## config.mk

```make
export PLATFORM = asap7
export DESIGN_NAME = int_ctrl
export DESIGN_NICKNAME = d
export VERILOG_FILES = /design/src/rtl/int_ctrl.sv
export SDC_FILE = /design/constraint.sdc
export NUM_CORES = 1
export LEC_CHECK = 0
export BUFFER_PORTS_ARGS = -buffer_cell BUFx3_ASAP7_75t_R
export CAP_MARGIN = 20
export CORE_UTILIZATION = 54
export CORNER = TC
export CTS_CLUSTER_DIAMETER = 40
export CTS_CLUSTER_SIZE = 25
export DETAILED_ROUTE_END_ITERATION = 16
export GPL_ROUTABILITY_DRIVEN = 0
export PLACE_DENSITY_LB_ADDON = 0.2
export SLEW_MARGIN = 40
export SYNTH_ARGS = -nofsm -noshare
export SYNTH_HDL_FRONTEND = slang
export SYNTH_SLANG_ARGS = --single-unit
```

## constraint.sdc

```tcl
# times in ps, capacitances in fF
create_clock -name clk -period 260 [get_ports clk]
set_input_delay 26 -clock clk [delete_from_list [all_inputs] [get_ports clk]]
set_output_delay 26 -clock clk [all_outputs]
set_load 5 [all_outputs]
```

## src/rtl/int_ctrl.sv

```systemverilog
// -----------------------------------------------------------------------------
// int_ctrl -- small vectored interrupt controller for a port-mapped CPU.
//
// Collects rising edges on up to eight IRQ lines into a PENDING register,
// gates them with a software-written MASK register, and presents the
// lowest-index pending & enabled source to the ControlUnit as a single
// registered request with a 3-bit source index. One interrupt is in service
// at a time; a new request is only raised after INT_DONE.
//
// Optional build macro:
//   INTC_SYNC_EN  - when defined, each IRQ line passes a 2-flop synchronizer
//                   before edge detection (adds 2 cycles of latency). When
//                   undefined, IRQ must already be synchronous to clk.
//
// Ports:
//   clk        in   system clock, all state changes on the rising edge
//   rst_n      in   asynchronous active-low reset
//   irq        in   [N_SRC] raw interrupt request lines, rising-edge sensitive
//   port_id    in   [8] CPU I/O port address
//   out_port   in   [8] CPU I/O write data
//   io_strb    in   CPU I/O write strobe, one cycle per OUT
//   int_ack    in   pulse from ControlUnit when it takes the interrupt
//   int_done   in   pulse from ControlUnit on RETIE/RETID
//   interrupt  out  registered interrupt request
//   int_id     out  [3] index of the source being requested or serviced
//   in_data    out  [8] read data for CPU IN (combinational)
//   rd_hit     out  high when port_id addresses MASK_PORT or STAT_PORT
// -----------------------------------------------------------------------------
module int_ctrl #(
  parameter int         N_SRC     = 8,
  parameter logic [7:0] MASK_PORT = 8'hF0,
  parameter logic [7:0] STAT_PORT = 8'hF1
) (
  input  logic             clk,
  input  logic             rst_n,
  input  logic [N_SRC-1:0] irq,
  input  logic [7:0]       port_id,
  input  logic [7:0]       out_port,
  input  logic             io_strb,
  input  logic             int_ack,
  input  logic             int_done,
  output logic             interrupt,
  output logic [2:0]       int_id,
  output logic [7:0]       in_data,
  output logic             rd_hit
);

  // REQ is encoded with only bit 0 set so the request output is a direct
  // decode of a single state flop and cannot glitch.
  typedef enum logic [1:0] {
    IDLE    = 2'b00,
    REQ     = 2'b01,
    SERVICE = 2'b10
  } state_t;

  state_t state, state_next;

  logic [N_SRC-1:0] irq_s;
  logic [N_SRC-1:0] irq_prev;
  logic [N_SRC-1:0] irq_edge;
  logic [N_SRC-1:0] pending;
  logic [N_SRC-1:0] mask;
  logic [N_SRC-1:0] active;
  logic [N_SRC-1:0] w1c_clr;
  logic [N_SRC-1:0] ack_clr;
  logic [7:0]       active_ext;
  logic [7:0]       ack_clr_ext;
  logic [7:0]       mask_ext;
  logic [7:0]       pending_ext;
  logic [2:0]       win_idx;
  logic             mask_hit;
  logic             stat_hit;
  logic             mask_wr;
  logic             stat_wr;
  logic             ack_take;
  logic             any_active;

  // Input conditioning: optionally resynchronise the IRQ lines before they
  // reach the edge detector.
`ifdef INTC_SYNC_EN
  logic [N_SRC-1:0] irq_meta;
  logic [N_SRC-1:0] irq_sync;

  always_ff @(posedge clk or negedge rst_n) begin
    if (!rst_n) begin
      irq_meta <= '0;
      irq_sync <= '0;
    end else begin
      irq_meta <= irq;
      irq_sync <= irq_meta;
    end
  end

  assign irq_s = irq_sync;
`else
  assign irq_s = irq;
`endif

  // History register for edge detection. Cleared on reset so that a line
  // already high at reset release is seen as a fresh edge on the first clock.
  always_ff @(posedge clk or negedge rst_n) begin
    if (!rst_n) begin
      irq_prev <= '0;
    end else begin
      irq_prev <= irq_s;
    end
  end

  assign irq_edge = irq_s & ~irq_prev;

  // I/O decode shared by the read mux and the register write enables.
  assign mask_hit = (port_id == MASK_PORT);
  assign stat_hit = (port_id == STAT_PORT);
  assign mask_wr  = io_strb & mask_hit;
  assign stat_wr  = io_strb & stat_hit;
  assign rd_hit   = mask_hit | stat_hit;

  assign active     = pending & mask;
  assign any_active = |active;
  assign ack_take   = (state == REQ) & int_ack;
  assign w1c_clr    = stat_wr ? out_port[N_SRC-1:0] : '0;

  // Zero-extended 8-bit views so a 3-bit index is always in range, whatever
  // N_SRC is; bits at or above N_SRC stay 0.
  always_comb begin
    active_ext              = '0;
    active_ext[N_SRC-1:0]   = active;
    mask_ext                = '0;
    mask_ext[N_SRC-1:0]     = mask;
    pending_ext             = '0;
    pending_ext[N_SRC-1:0]  = pending;
    ack_clr_ext             = '0;
    if (ack_take) begin
      ack_clr_ext[int_id] = 1'b1;
    end
    ack_clr = ack_clr_ext[N_SRC-1:0];
  end

  // Fixed priority: scanning from the top down leaves the lowest set index.
  always_comb begin
    win_idx = '0;
    for (int i = N_SRC - 1; i >= 0; i--) begin
      if (active[i]) begin
        win_idx = 3'(i);
      end
    end
  end

  // PENDING and MASK registers. A new edge is OR-ed in after the clears so
  // that a simultaneous set and clear on the same bit leaves it set.
  always_ff @(posedge clk or negedge rst_n) begin
    if (!rst_n) begin
      pending <= '0;
      mask    <= '0;
    end else begin
      pending <= (pending & ~w1c_clr & ~ack_clr) | irq_edge;
      if (mask_wr) begin
        mask <= out_port[N_SRC-1:0];
      end
    end
  end

  // FSM state register.
  always_ff @(posedge clk or negedge rst_n) begin
    if (!rst_n) begin
      state <= IDLE;
    end else begin
      state <= state_next;
    end
  end

  // FSM next-state logic. In REQ an acknowledge takes precedence over the
  // latched source having disappeared in the same cycle.
  always_comb begin
    state_next = state;
    case (state)
      IDLE: begin
        if (any_active) begin
          state_next = REQ;
        end
      end
      REQ: begin
        if (int_ack) begin
          state_next = SERVICE;
        end else if (!active_ext[int_id]) begin
          state_next = IDLE;
        end
      end
      SERVICE: begin
        if (int_done) begin
          state_next = IDLE;
        end
      end
      default: state_next = IDLE;
    endcase
  end

  // Source index is captured only when a request is launched, so a later
  // higher-priority edge cannot change it while in REQ or SERVICE.
  always_ff @(posedge clk or negedge rst_n) begin
    if (!rst_n) begin
      int_id <= '0;
    end else if ((state == IDLE) && any_active) begin
      int_id <= win_idx;
    end
  end

  // FSM output logic.
  always_comb begin
    interrupt = (state == REQ);
  end

  // CPU read mux.
  always_comb begin
    in_data = 8'h00;
    if (mask_hit) begin
      in_data = mask_ext;
    end else if (stat_hit) begin
      in_data = pending_ext;
    end
  end

endmodule

```

### After elaboration in Yosys (flattened, before gate mapping)

Index checks and enable logic that the tools add are counted.
W data, S select, Z words.

| word-level totals | value |
|---|---|
| output and inout bits | 13 |
| bits in registers | 29 |
| logic and storage cells | 52 |

| cells by class | value |
|---|---|
| reduce and logical (&&, ||, !) cells | 5 |
| bitwise operators | 12 |
| muxes and demuxes | 21 |
| $lt $le $gt $ge | 2 |
| eq/ne operators | 7 |

Operator list:

| operator | number |
|---|---|
| $and A8 B8 Y8 | 4 |
| $mux W8 | 4 |
| $mux W3 | 8 |
| $not A8 Y8 | 3 |
| $eq A8 B8 Y1 const B | 2 |
| $mux W2 | 4 |
| $or A8 B8 Y8 | 1 |
| $reduce_or A8 Y1 | 1 |
| $pmux W2 S3 | 1 |
| $lt A3 B4 Y1 const B | 1 |
| $ne A2 B2 Y1 const B | 2 |
| $and A1 B1 Y1 | 3 |
| $bmux W1 S3 | 1 |
| $demux W1 S3 | 1 |
| $ge A3 B1 Y1 const B | 1 |
| $ne A3 B3 Y1 const B | 1 |
| $reduce_and A3 Y1 | 1 |
| $eq A2 B1 Y1 const B | 1 |
| $eq A2 B2 Y1 const B | 1 |
| $logic_and A1 B1 Y1 | 2 |
| $logic_not A2 Y1 | 1 |
| $mux W1 | 2 |
| $or A1 B1 Y1 | 1 |

### Depth between registers and ports, before layout

Gate-level depths: netlist (run 1).

| depth | value |
|---|---|
| depth in word-level cells | 9 |
| gate-level depth with buffers | 6 |
| gate-level depth less buffers | 4 |

### Worst setup path before layout (run 1)

Ideal clock, no wire load.

| path | value |
|---|---|
| path type | register to register |
| start point | reg int_id[0] |
| end point | reg pending[1] |
| setup slack | 30.1 ps |
| clock period less this slack | 229.9 ps |
| data required time | 251.5 ps |
| arrival time | 221.3 ps |
| setup time | 8.5 ps |
| stages on the path, launching flop included | 5 |
| path through | DFFASRHQNx1 -> INVx1 -> AND4x1 -> AOI221x1 -> AO21x1 |

| on the way | value |
|---|---|
| longest elaborated chain between the ends | 8 |

Ends and longest elaborated chain:

| element | line | RTL |
|---|---|---|
| from (decl) | 43 | `output logic [2:0] int_id,` |
| from (signal assigned) | 204 | `int_id <= win_idx;` |
| $lt A3 B4 Y1 (implied by the code) or $ge A3 B1 Y1 (tied branches) | 134 | `ack_clr_ext[int_id] = 1'b1;` |
| $logic_and A1 B1 Y1 (implied by the code) | 134 |  |
| $mux W1 (implied by the code) | 134 |  |
| $demux W1 S3 (*) | 134 |  |
| $mux W8 (*) | 133 | `if (ack_take) begin` |
| $not A8 Y8 (*) | 156 | `pending <= (pending & ~w1c_clr & ~ack_clr) \| irq_edge;` |
| $and A8 B8 Y8 (*) | 156 |  |
| $or A8 B8 Y8 (*) | 156 |  |
| to (signal assigned) | 156 |  |
| to (decl) | 61 | `logic [N_SRC-1:0] pending;` |

Every way passes the cells marked *; elsewhere a longest branch is shown, timed or not.
A chain may end at the register's enable or synchronous reset.

### Worst setup path after layout (run 1)

| path | value |
|---|---|
| start point | reg int_id[0] |
| end point | reg pending[3] |

Same word-level chain as after synthesis.

==> out/metrics.csv, run 1 <==
stage,metric,value,unit
pwr,areal power density over the cells,15000,mW/mm²
yosys,prevailing post-synth register cell,DFFASRHQNx1_ASAP7_75t_R,
placement,instance area at placement,29.5,µm²
pwr,post-layout total power,0.486,mW
run,max-cap violations,0,
route,via count normalized by instance count,6.28,
grt,number of global-route vias before repair,1821,
timing,achievable frequency,4130,MHz
yosys,flip-flop and latch count after synthesis,29,
floorplanning,die area,74.0,µm²
pwr,share of total power in the clock network,0.210,
timing,Layout Skew,4.91,ps
pwr,Flop pwr share,0.374,
setup_path,critical path capture point,pending[3],
timing,final total negative setup slack,0,ps
grt,pin count of the biggest net entering global routing,30,
floorplanning,Initial Utilization,0.556,
setup_path,flop2flop setup slack,18,ps
timing,Final Hold Violating Endpoints,0,
timing,worst-case hold slack,4.02,ps
final_layout,fraction of layout instances using a drive strength above 1,0.454,
setup_path,required time worst endpoint,308,ps
grt,first-pass GRT wire length,808,µm
clock_network,buffer depth of the longest clock path,2,
route,antenna violation net count after detailed routing,0,
route,length of the first detailed-routing pass in iterations,2,
placement,count of buffers inserted at the top-level ports,41,
yosys,ys async rst share,1.00,
setup_path,cell chain of the critical path,"INVx1, AND4x1, AOI221x1, AO21x1",
setup_path,kind of critical path,reg -> reg,
setup_path,worst r2r dst,pending[3],
setup_path,endpoint arrival time on the critical path,290,ps
setup_path,critical path launch point type,flop,
route,routed length per placed instance,1.68,µm
timing,minimum period implied by the final worst setup slack,242,ps
final_layout,count of nets after finishing,277,
yosys,"Seq/Total Area, Yosys",0.467,
clock_network,clock slew seen by the registers of the worst setup and hold paths,30,ps
final_layout,Antenna Cells,0,
clock_network,number of buffers inserted during clock tree synthesis,5,
final_layout,utilization after layout,0.765,
pwr,Gate power share,0.416,
clock_network,TritonCTS clock tree,built,
final_layout,relative area change from synthesis to final layout,37.6,%
final_layout,design area,32.4,µm²
yosys,gate count of the mapped netlist,145,
placement,half-perimeter wire length after placement,390,µm
setup_path,launch point of the critical path,int_id[0],
clock_network,clock latency on the worst-skew pair,52,ps
setup_path,cell with the largest stage delay on the worst path,DFFASRHQNx1_ASAP7_75t_R,
placement,number of cells in the design after placement,261,
setup_path,crit-path max FO,6,
timing,worst relative slew slack,0.614,
floorplanning,Ports,42,
yosys,number of distinct library cells after synthesis,29,
floorplanning,Die Width,8.61,µm
pwr,leak pwr,25.5,nW
floorplanning,Core Rows,24,
timing,share of the clock period used by the worst path after layout,0.931,
grt,total gr overflow,0,
min_path,worst hold path startpoint,irq[6],
timing,unrepaired setup endpoints after global routing,no,
pwr,worst vdd ir,0.00360,V
timing,post-route worst setup slack,17.9,ps
clock_network,H-tree depth,2,
grt,global-route usage over all layers,0.0876,
min_path,class of the tightest hold or removal check,in -> reg,
setup_path,crit-path max cell delay,82,ps
setup_path,endpoint type of the worst setup path,flop,
setup_path,logic depth of the worst register-to-register path,4,
outcome,status,"complete, no violations",
setup_path,startpoint of the worst register-to-register path,int_id[0],
route,drt drc,0,
clock_network,CTS sink count,29,
timing,Slew @ Worst Pin,124,ps
pwr,internal power consumption,0.301,mW
yosys,Yosys Warn Count,1,
yosys,mean cell area of the mapped netlist,0.162,µm²
placement,DP Worst Slack,23.0,ps
route,DRT Wirelength,498,µm
final_layout,Non-Filler Instances,297,
yosys,Mapped Area,23.6,µm²
floorplanning,Die Height,8.61,µm
clock_network,Root Buffer,BUFx2_ASAP7_75t_R,
pwr,power spent charging and discharging nets,0.185,mW
floorplanning,area of the core,42.3,µm²
pwr,switching part of the total power,0.380,
timing,number of max-slew violations in the final report,0,
route,iteration-0 DRC count of the detailed router,47,
final_layout,final-layout fill cell count,204,
route,DR vias,1865,
timing,final setup violating endpoints,0,
synth_stat cells (2+ instances only):
library cell	n	area, µm²
DFFASRHQNx1_ASAP7_75t_R	29	11.0
AO21x1_ASAP7_75t_R	13	1.14
NAND2x1_ASAP7_75t_R	13	1.14
OA21x2_ASAP7_75t_R	10	1.02
INVx1_ASAP7_75t_R	9	0.394
AND2x2_ASAP7_75t_R	8	0.700
AOI221x1_ASAP7_75t_R	8	1.63
OAI22x1_ASAP7_75t_R	8	1.17
NOR2x1_ASAP7_75t_R	6	0.525
AND4x1_ASAP7_75t_R	5	0.510
BUFx2_ASAP7_75t_R	4	0.292
OA22x2_ASAP7_75t_R	4	0.583
OR2x2_ASAP7_75t_R	4	0.350
OR4x1_ASAP7_75t_R	3	0.306
AND3x1_ASAP7_75t_R	2	0.175
AO31x2_ASAP7_75t_R	2	0.467
NOR3x1_ASAP7_75t_R	2	0.321
OA211x2_ASAP7_75t_R	2	0.233
OAI21x1_ASAP7_75t_R	2	0.233
OR3x1_ASAP7_75t_R	2	0.175
how the worst min path moves through the flow:
stage	endpoint	slack, ps	cells past startpoint
floorplan	int_id[0]	5	0
global placement	irq_prev[0]	31	1
detailed placement	irq_prev[0]	31	1
CTS	irq_prev[7]	3	3
global route	irq_prev[4]	0.1	3
finish	irq_prev[6]	4	3
metal layers:
metal / wire (µm) / vias to the layer above / part of all wire / global-route usage
M3: 253 / 135 / 0.51 / 0.178
M1: - / 712 / - / -
M6: 0 / 0 / 0 / 0
M4: 52 / 37 / 0.10 / 0.0340
M2: 158 / 981 / 0.32 / 0.171
M7: 0 / - / 0 / 0
M5: 34 / 0 / 0.068 / 0.0454
repair_timing:
item	CTS	global route
resized for setup	0	0
hold buffers	28	0
setup buffers	0	0
hold endpoints to repair	54	0
sequential cells by signal, summed over array words and instances (netlist names):
signal    count
mask          8
irq_prev      8
pending       8
state         2
int_id        3
cell families (layout without fill, tap and decap cells):
| group | count (synthesis) | after routing | share of synthesized area |
|---|---|---|---|
| other | 1 | 29 | 0.00186 |
| buffers and inverters | 15 | 91 | 0.0464 |
| and+or+nand+nor | 48 | 48 | 0.193 |
| DFF | 29 | 29 | 0.467 |
| AOI/OAI and AO/OA | 52 | 52 | 0.292 |
power groups by stage:
stage	logic, mW	registers, mW	clock network [mW]
floorplan	0.151	0.178	0
global placement	0.189	0.185	0
detailed placement	0.192	0.186	0
CTS	0.201	0.182	0.103
global route	0.210	0.184	0.106
finish	0.202	0.182	0.102
worst max-delay path: cells and delay by family (launching register included):
family	cells	cell delay, ps
flip-flops	1	82
AND/OR/NAND/NOR	1	60
AO/OA/AOI/OAI	2	54
buffers and inverters	1	41
final cells by class:
cell class,count,area [µm²],share of cell area
multi-input combinational,100,11.4,0.353
clock inverter,1,0.0875,0.00270
tap,48,1.40,0.0432
sequential,29,11.0,0.339
inverter,9,0.394,0.0121
timing repair buffer,74,6.07,0.187
clock buffer,7,0.773,0.0238
tie,29,1.27,0.0391
layout by cell type, fill, tap and decap left out, drive strengths merged:
| cell | n |
|---|---|
| NOR3 | 2 |
| OA22 | 4 |
| AOI221 | 8 |
| OR4 | 4 |
| AND3 | 2 |
| OAI22 | 8 |
| AND2 | 8 |
| TIEHI | 29 |
| INV | 10 |
| DFFASRHQN | 29 |
| OR5 | 1 |
| OR2 | 4 |
| AOI21 | 1 |
| OA21 | 10 |
| AO221 | 1 |
| NAND2 | 13 |
| OA211 | 2 |
| AOI22 | 1 |
| OR3 | 2 |
| NOR2 | 6 |
| AO31 | 2 |
| AND4 | 5 |
| AO21 | 13 |
| AND5 | 1 |
| OAI21 | 2 |
| BUF | 81 |
No activity file was read; power rests on OpenSTA's default activity.
==> run 2, diff against run 1 <==
GPL_TIMING_DRIVEN = 0   (was not set)
==> run 2 against run 1 <==
Via count rose by 1.1%. Critical endpoint unchanged. Final cell count rose by 1.3%. Register-to-register slack improved by 3 ps. Combinational power barely moved. Utilization rose by 0.59 points. Hold slack got worse by 2.0 ps. Sequential share of layout area fell by 0.26 points.
==> out/metrics.csv, run 2 (same netlist as run 1, synthesis figures left out) <==
stage,metric,value,unit,change
min_path,worst hold path startpoint,irq[2],,
route,DRT Wirelength,503,µm,+1.0%
timing,Slew @ Worst Pin,127,ps,+3.15 ps
floorplanning,Core Rows,24,,unchanged
setup_path,cell with the largest stage delay on the worst path,DFFASRHQNx1_ASAP7_75t_R,,
timing,worst relative slew slack,0.604,,-0.00983
route,iteration-0 DRC count of the detailed router,42,,-11%
clock_network,number of buffers inserted during clock tree synthesis,5,,unchanged
pwr,post-layout total power,0.462,mW,-5.0%
setup_path,worst r2r dst,pending[3],,
setup_path,crit-path max FO,6,,unchanged
final_layout,"commonest cells after routing, fill and taps aside","41 x BUFx3_ASAP7_75t_R, 40 x BUFx2_ASAP7_75t_R, 29 x DFFASRHQNx1_ASAP7_75t_R, 29 x TIEHIx1_ASAP7_75t_R",,
clock_network,CTS sink count,29,,unchanged
timing,final total negative setup slack,0,ps,unchanged
clock_network,Root Buffer,BUFx2_ASAP7_75t_R,,
grt,pin count of the biggest net entering global routing,30,,unchanged
setup_path,cell chain of the critical path,"INVx1, AND4x1, AOI221x1, AO21x1",,
pwr,areal power density over the cells,14100,mW/mm²,-5.7%
clock_network,clock slew seen by the registers of the worst setup and hold paths,33,ps,+4 ps
grt,total gr overflow,0,,unchanged
final_layout,Antenna Cells,0,,unchanged
setup_path,crit-path max cell delay,82,ps,about the same
grt,number of global-route vias before repair,1763,,-3.2%
clock_network,H-tree depth,2,,unchanged
final_layout,fraction of layout instances using a drive strength above 1,0.462,,+0.00864
final_layout,registers with the most flip-flops,"irq_prev x8, mask x8, pending x8",,
route,length of the first detailed-routing pass in iterations,4,,+2
timing,share of the clock period used by the worst path after layout,0.921,,-0.0105
floorplanning,Initial Utilization,0.556,,unchanged
min_path,class of the tightest hold or removal check,in -> reg,,
final_layout,"most common cell after layout, fill and taps aside",BUFx3_ASAP7_75t_R,,
timing,unrepaired setup endpoints after global routing,no,,
timing,Final Hold Violating Endpoints,0,,unchanged
setup_path,startpoint of the worst register-to-register path,int_id[0],,
pwr,leak pwr,26.1,nW,+2.3%
placement,count of buffers inserted at the top-level ports,41,,unchanged
floorplanning,die area,74.0,µm²,unchanged
floorplanning,Die Height,8.61,µm,unchanged
final_layout,relative area change from synthesis to final layout,38.6,%,
clock_network,number of post-CTS setup repair buffers,0,,unchanged
route,routed length per placed instance,1.67,µm,-0.34%
timing,achievable frequency,4180,MHz,+1.1%
pwr,worst vdd ir,0.00312,V,-13%
timing,minimum period implied by the final worst setup slack,239,ps,-2.72 ps
route,via count normalized by instance count,6.26,,-0.27%
floorplanning,Ports,42,,unchanged
route,antenna violation net count after detailed routing,0,,unchanged
placement,half-perimeter wire length after placement,376,µm,-3.6%
route,drt drc,0,,unchanged
setup_path,endpoint type of the worst setup path,flop,,
clock_network,TritonCTS clock tree,built,,
timing,number of max-slew violations in the final report,0,,unchanged
min_path,destination of the worst hold path,irq_prev[2],,
setup_path,critical path launch point type,flop,,
grt,global-route usage over all layers,0.0857,,-0.00193
setup_path,flop2flop setup slack,21,ps,+3 ps
clock_network,clock latency on the worst-skew pair,53,ps,about the same
floorplanning,Die Width,8.61,µm,unchanged
run,max-cap violations,0,,unchanged
final_layout,count of nets after finishing,281,,+1.4%
outcome,status,"complete, no violations",,
floorplanning,area of the core,42.3,µm²,unchanged
setup_path,endpoint arrival time on the critical path,289,ps,about the same
setup_path,required time worst endpoint,310,ps,+2 ps
setup_path,kind of critical path,reg -> reg,,
min_path,Worst Hold Path Cells,3,,unchanged
route,DR vias,1885,,+1.1%
grt,first-pass GRT wire length,807,µm,-0.12%
clock_network,buffer depth of the longest clock path,2,,unchanged
timing,final setup violating endpoints,0,,unchanged
setup_path,logic depth of the worst register-to-register path,4,,unchanged
timing,Layout Skew,4.76,ps,-0.154 ps
## run 2: cell type report
class                      instances  area (µm²)
fill                             217        9.68
timing repair buffer              72        5.85
tap                               48        1.40
clock buffer                       5       0.365
tie                               29        1.27
clock inverter                     3       0.262
sequential                        29        11.0
buffer                             6       0.700
inverter                           9       0.394
multi-input combinational        100        11.4
## run 2: power breakdown
part	switching [mW]	internal, mW	total (mW)
clock	0.0537	0.0254	0.0792
combinational	0.108	0.0968	0.204
sequential	0.0270	0.151	0.178
## run 2: timing repair
action | CTS | global route
hold buffers | 28 | 3
resized for setup | 0 | 0
endpoints found under the hold margin | 54 | 3
## run 2: per-stage QoR
step / instance area [µm²] / instances / hold slack (ps) / util / worst slack [ps]
finish: 32.7 / 301 / 1.99 / 0.771 / 20.6
global route: 32.7 / 301 / 0.134 / 0.771 / 15.4
CTS: 32.4 / 298 / 0.184 / 0.766 / 22.9
detailed placement: 29.8 / 262 / 30.9 / 0.703 / 25.8
global placement: 29.8 / 262 / 30.8 / 0.703 / 27.6
floorplan: 24.8 / 173 / 4.84 / - / 30.1
## run 2: critical path: cells and delay by family, from the launching register on
family,cells,cell delay [ps]
buffers and inverters,1,40
AOI/OAI and AO/OA,2,54
and+or+nand+nor,1,58
DFF,1,82
## run 2: worst max path at each step
stage               start         end  slack (ps)  cells after the start
4_1_cts         int_id[0]  pending[3]          23                      4
6_report        int_id[0]  pending[3]          21                      4
5_1_grt         int_id[0]  pending[3]          15                      4
3_3_place_gp   port_id[1]  in_data[4]          28                      6
3_5_place_dp   port_id[1]  in_data[5]          26                      6
2_1_floorplan   int_id[0]  pending[1]          30                      4
## run 2: metal layers
metal	GRT usage	wire, µm	vias to the layer above
M4	0.0357	46	36
M1	-	-	720
M7	0	0	-
M2	0.169	172	1006
M6	0	0	0
M5	0.0408	30	0
M3	0.173	254	123
==> run 3, diff against run 2 <==
PLACE_DENSITY_LB_ADDON = 0.08   (was 0.2)
==> run 3 against run 2 <==
Clock power about the same. First-iteration DRC count unchanged. Maximum frequency down 1.8%. Routed wire length up 2.2%. Critical path depth unchanged. Hold slack better by 1.2 ps. Die area unchanged. Final area up 0.22%.
==> out/metrics.csv, run 3 (same netlist as run 1, synthesis figures left out) <==
stage,metric,value,unit,change
placement,instance area at placement,29.8,µm²,unchanged
final_layout,registers with the most flip-flops,"irq_prev x8, mask x8, pending x8",,
placement,half-perimeter wire length after placement,393,µm,+4.5%
floorplanning,die area,74.0,µm²,unchanged
timing,final setup violating endpoints,0,,unchanged
final_layout,count of nets after finishing,282,,+0.36%
grt,first-pass GRT wire length,864,µm,+7.1%
final_layout,design area,32.7,µm²,+0.22%
route,total length of routed M4 wires,43,µm,-6.5%
grt,number of global-route vias before repair,1861,,+5.6%
final_layout,fraction of layout instances using a drive strength above 1,0.465,,+0.00212
clock_network,CTS sink count,29,,unchanged
route,wire length on M2,165,µm,-4.1%
run,max-cap violations,0,,unchanged
setup_path,cell chain of the critical path,"INVx1, AND4x1, AOI221x1, AO21x1",,
grt,pin count of the biggest net entering global routing,30,,unchanged
route,DRT Wirelength,514,µm,+2.2%
timing,minimum period implied by the final worst setup slack,244,ps,+4.49 ps
timing,Layout Skew,5.63,ps,+0.871 ps
floorplanning,Initial Utilization,0.556,,unchanged
final_layout,Non-Filler Instances,302,,+0.33%
clock_network,buffer depth of the longest clock path,2,,unchanged
route,DR vias,1888,,+0.16%
final_layout,"commonest cells after routing, fill and taps aside","41 x BUFx2_ASAP7_75t_R, 41 x BUFx3_ASAP7_75t_R, 29 x DFFASRHQNx1_ASAP7_75t_R, 29 x TIEHIx1_ASAP7_75t_R",,
route,routed length per placed instance,1.70,µm,+1.8%
route,length of the first detailed-routing pass in iterations,4,,unchanged
route,via count normalized by instance count,6.25,,-0.17%
placement,number of cells in the design after placement,262,,unchanged
floorplanning,Die Height,8.61,µm,unchanged
clock_network,clock latency on the worst-skew pair,53,ps,about the same
setup_path,cell with the largest stage delay on the worst path,DFFASRHQNx1_ASAP7_75t_R,,
setup_path,kind of critical path,reg -> reg,,
clock_network,number of post-CTS setup repair buffers,0,,unchanged
timing,unrepaired setup endpoints after global routing,no,,
floorplanning,area of the core,42.3,µm²,unchanged
setup_path,endpoint arrival time on the critical path,291,ps,+2 ps
pwr,worst vdd ir,0.00317,V,+1.5%
timing,share of the clock period used by the worst path after layout,0.938,,+0.0173
placement,count of buffers inserted at the top-level ports,41,,unchanged
pwr,areal power density over the cells,14100,mW/mm²,about the same
timing,number of max-slew violations in the final report,0,,unchanged
clock_network,TritonCTS clock tree,built,,
floorplanning,Ports,42,,unchanged
setup_path,required time worst endpoint,307,ps,-2 ps
route,iteration-0 DRC count of the detailed router,42,,unchanged
timing,worst relative slew slack,0.606,,+0.00165
setup_path,critical path launch point type,flop,,
grt,global-route usage over all layers,0.0914,,+0.00568
setup_path,endpoint type of the worst setup path,flop,,
route,antenna violation net count after detailed routing,0,,unchanged
pwr,leak pwr,26.2,nW,+0.26%
floorplanning,Die Width,8.61,µm,unchanged
final_layout,Antenna Cells,0,,unchanged
outcome,status,"complete, no violations",,
clock_network,H-tree depth,2,,unchanged
setup_path,crit-path max cell delay,83,ps,about the same
clock_network,Root Buffer,BUFx2_ASAP7_75t_R,,
timing,final total negative setup slack,0,ps,unchanged
setup_path,crit-path max FO,6,,unchanged
timing,Slew @ Worst Pin,126,ps,-0.528 ps
grt,total gr overflow,0,,unchanged
final_layout,relative area change from synthesis to final layout,38.9,%,
min_path,class of the tightest hold or removal check,in -> reg,,
clock_network,clock slew seen by the registers of the worst setup and hold paths,33,ps,about the same
timing,achievable frequency,4100,MHz,-1.8%
route,DR WL M3,280,µm,+10%
timing,Final Hold Violating Endpoints,0,,unchanged
route,drt drc,0,,unchanged
floorplanning,Core Rows,24,,unchanged
clock_network,number of buffers inserted during clock tree synthesis,5,,unchanged
run 3: changes by cell type in the layout (fill, tap and decap cells not counted), sizes merged:
cell	delta
BUF	+1
run 3: worst paths after layout:
check                            start     endpoint  slack [ps]  cells after the start
min reg2reg                irq_prev[3]   pending[3]          60                      1
max reg2reg                  int_id[0]   pending[5]          16                      4
max in group asynchronous        rst_n      mask[5]         207                      3
max                          int_id[0]   pending[5]          16                      4
min                             irq[6]  irq_prev[6]           3                      3
min in group asynchronous        rst_n    int_id[2]          17                      3
run 3: routing by layer:
layer,up-vias,global-route usage,part of all wire
M1,722,-,-
M7,-,0,0
M6,0,0,0
M2,1002,0.177,0.32
M5,0,0.0333,0.047
M3,122,0.203,0.54
M4,42,0.0274,0.084
run 3: area by class of cell:
cell class,instances,area [µm²]
multi-input cells,100,11.4
flip-flops and latches,29,11.0
plain buffers,6,0.700
fillers,196,9.61
repair buffers,73,5.92
tie cells,29,1.27
well taps,48,1.40
clock inverters,3,0.262
clock buffers,5,0.365
inverters,9,0.394
run 3: what timing repair did:
item / 4_1_cts / 5_1_grt
endpoints found under the hold margin: 54 / 4
hold buffers: 28 / 4
gates resized for setup: 0 / 0
run 3: power breakdown:
| group | internal (mW) | leakage, nW | switching, mW |
|---|---|---|---|
| Combinational | 0.0970 | 20.0 | 0.109 |
| Sequential | 0.151 | 5.57 | 0.0271 |
| Clock | 0.0255 | 0.648 | 0.0534 |
run 3: critical path: cells and delay by family (launching register included):
| family | cells | cell delay [ps] |
|---|---|---|
| buffers and inverters | 1 | 42 |
| AOI/OAI and AO/OA | 2 | 53 |
| and+or+nand+nor | 1 | 60 |
| DFF | 1 | 83 |
run 3: stage by stage:
stage               total power [mW]  setup WS [ps]  utilization  hold WS (ps)
floorplan                      0.329           30.1            -          4.84
global placement               0.373           27.0        0.703          30.9
detailed placement             0.377           23.9        0.703          30.9
CTS                            0.461           18.8        0.766          1.43
global route                   0.479           10.0        0.773         0.318
finish                         0.463           16.2        0.773          3.19
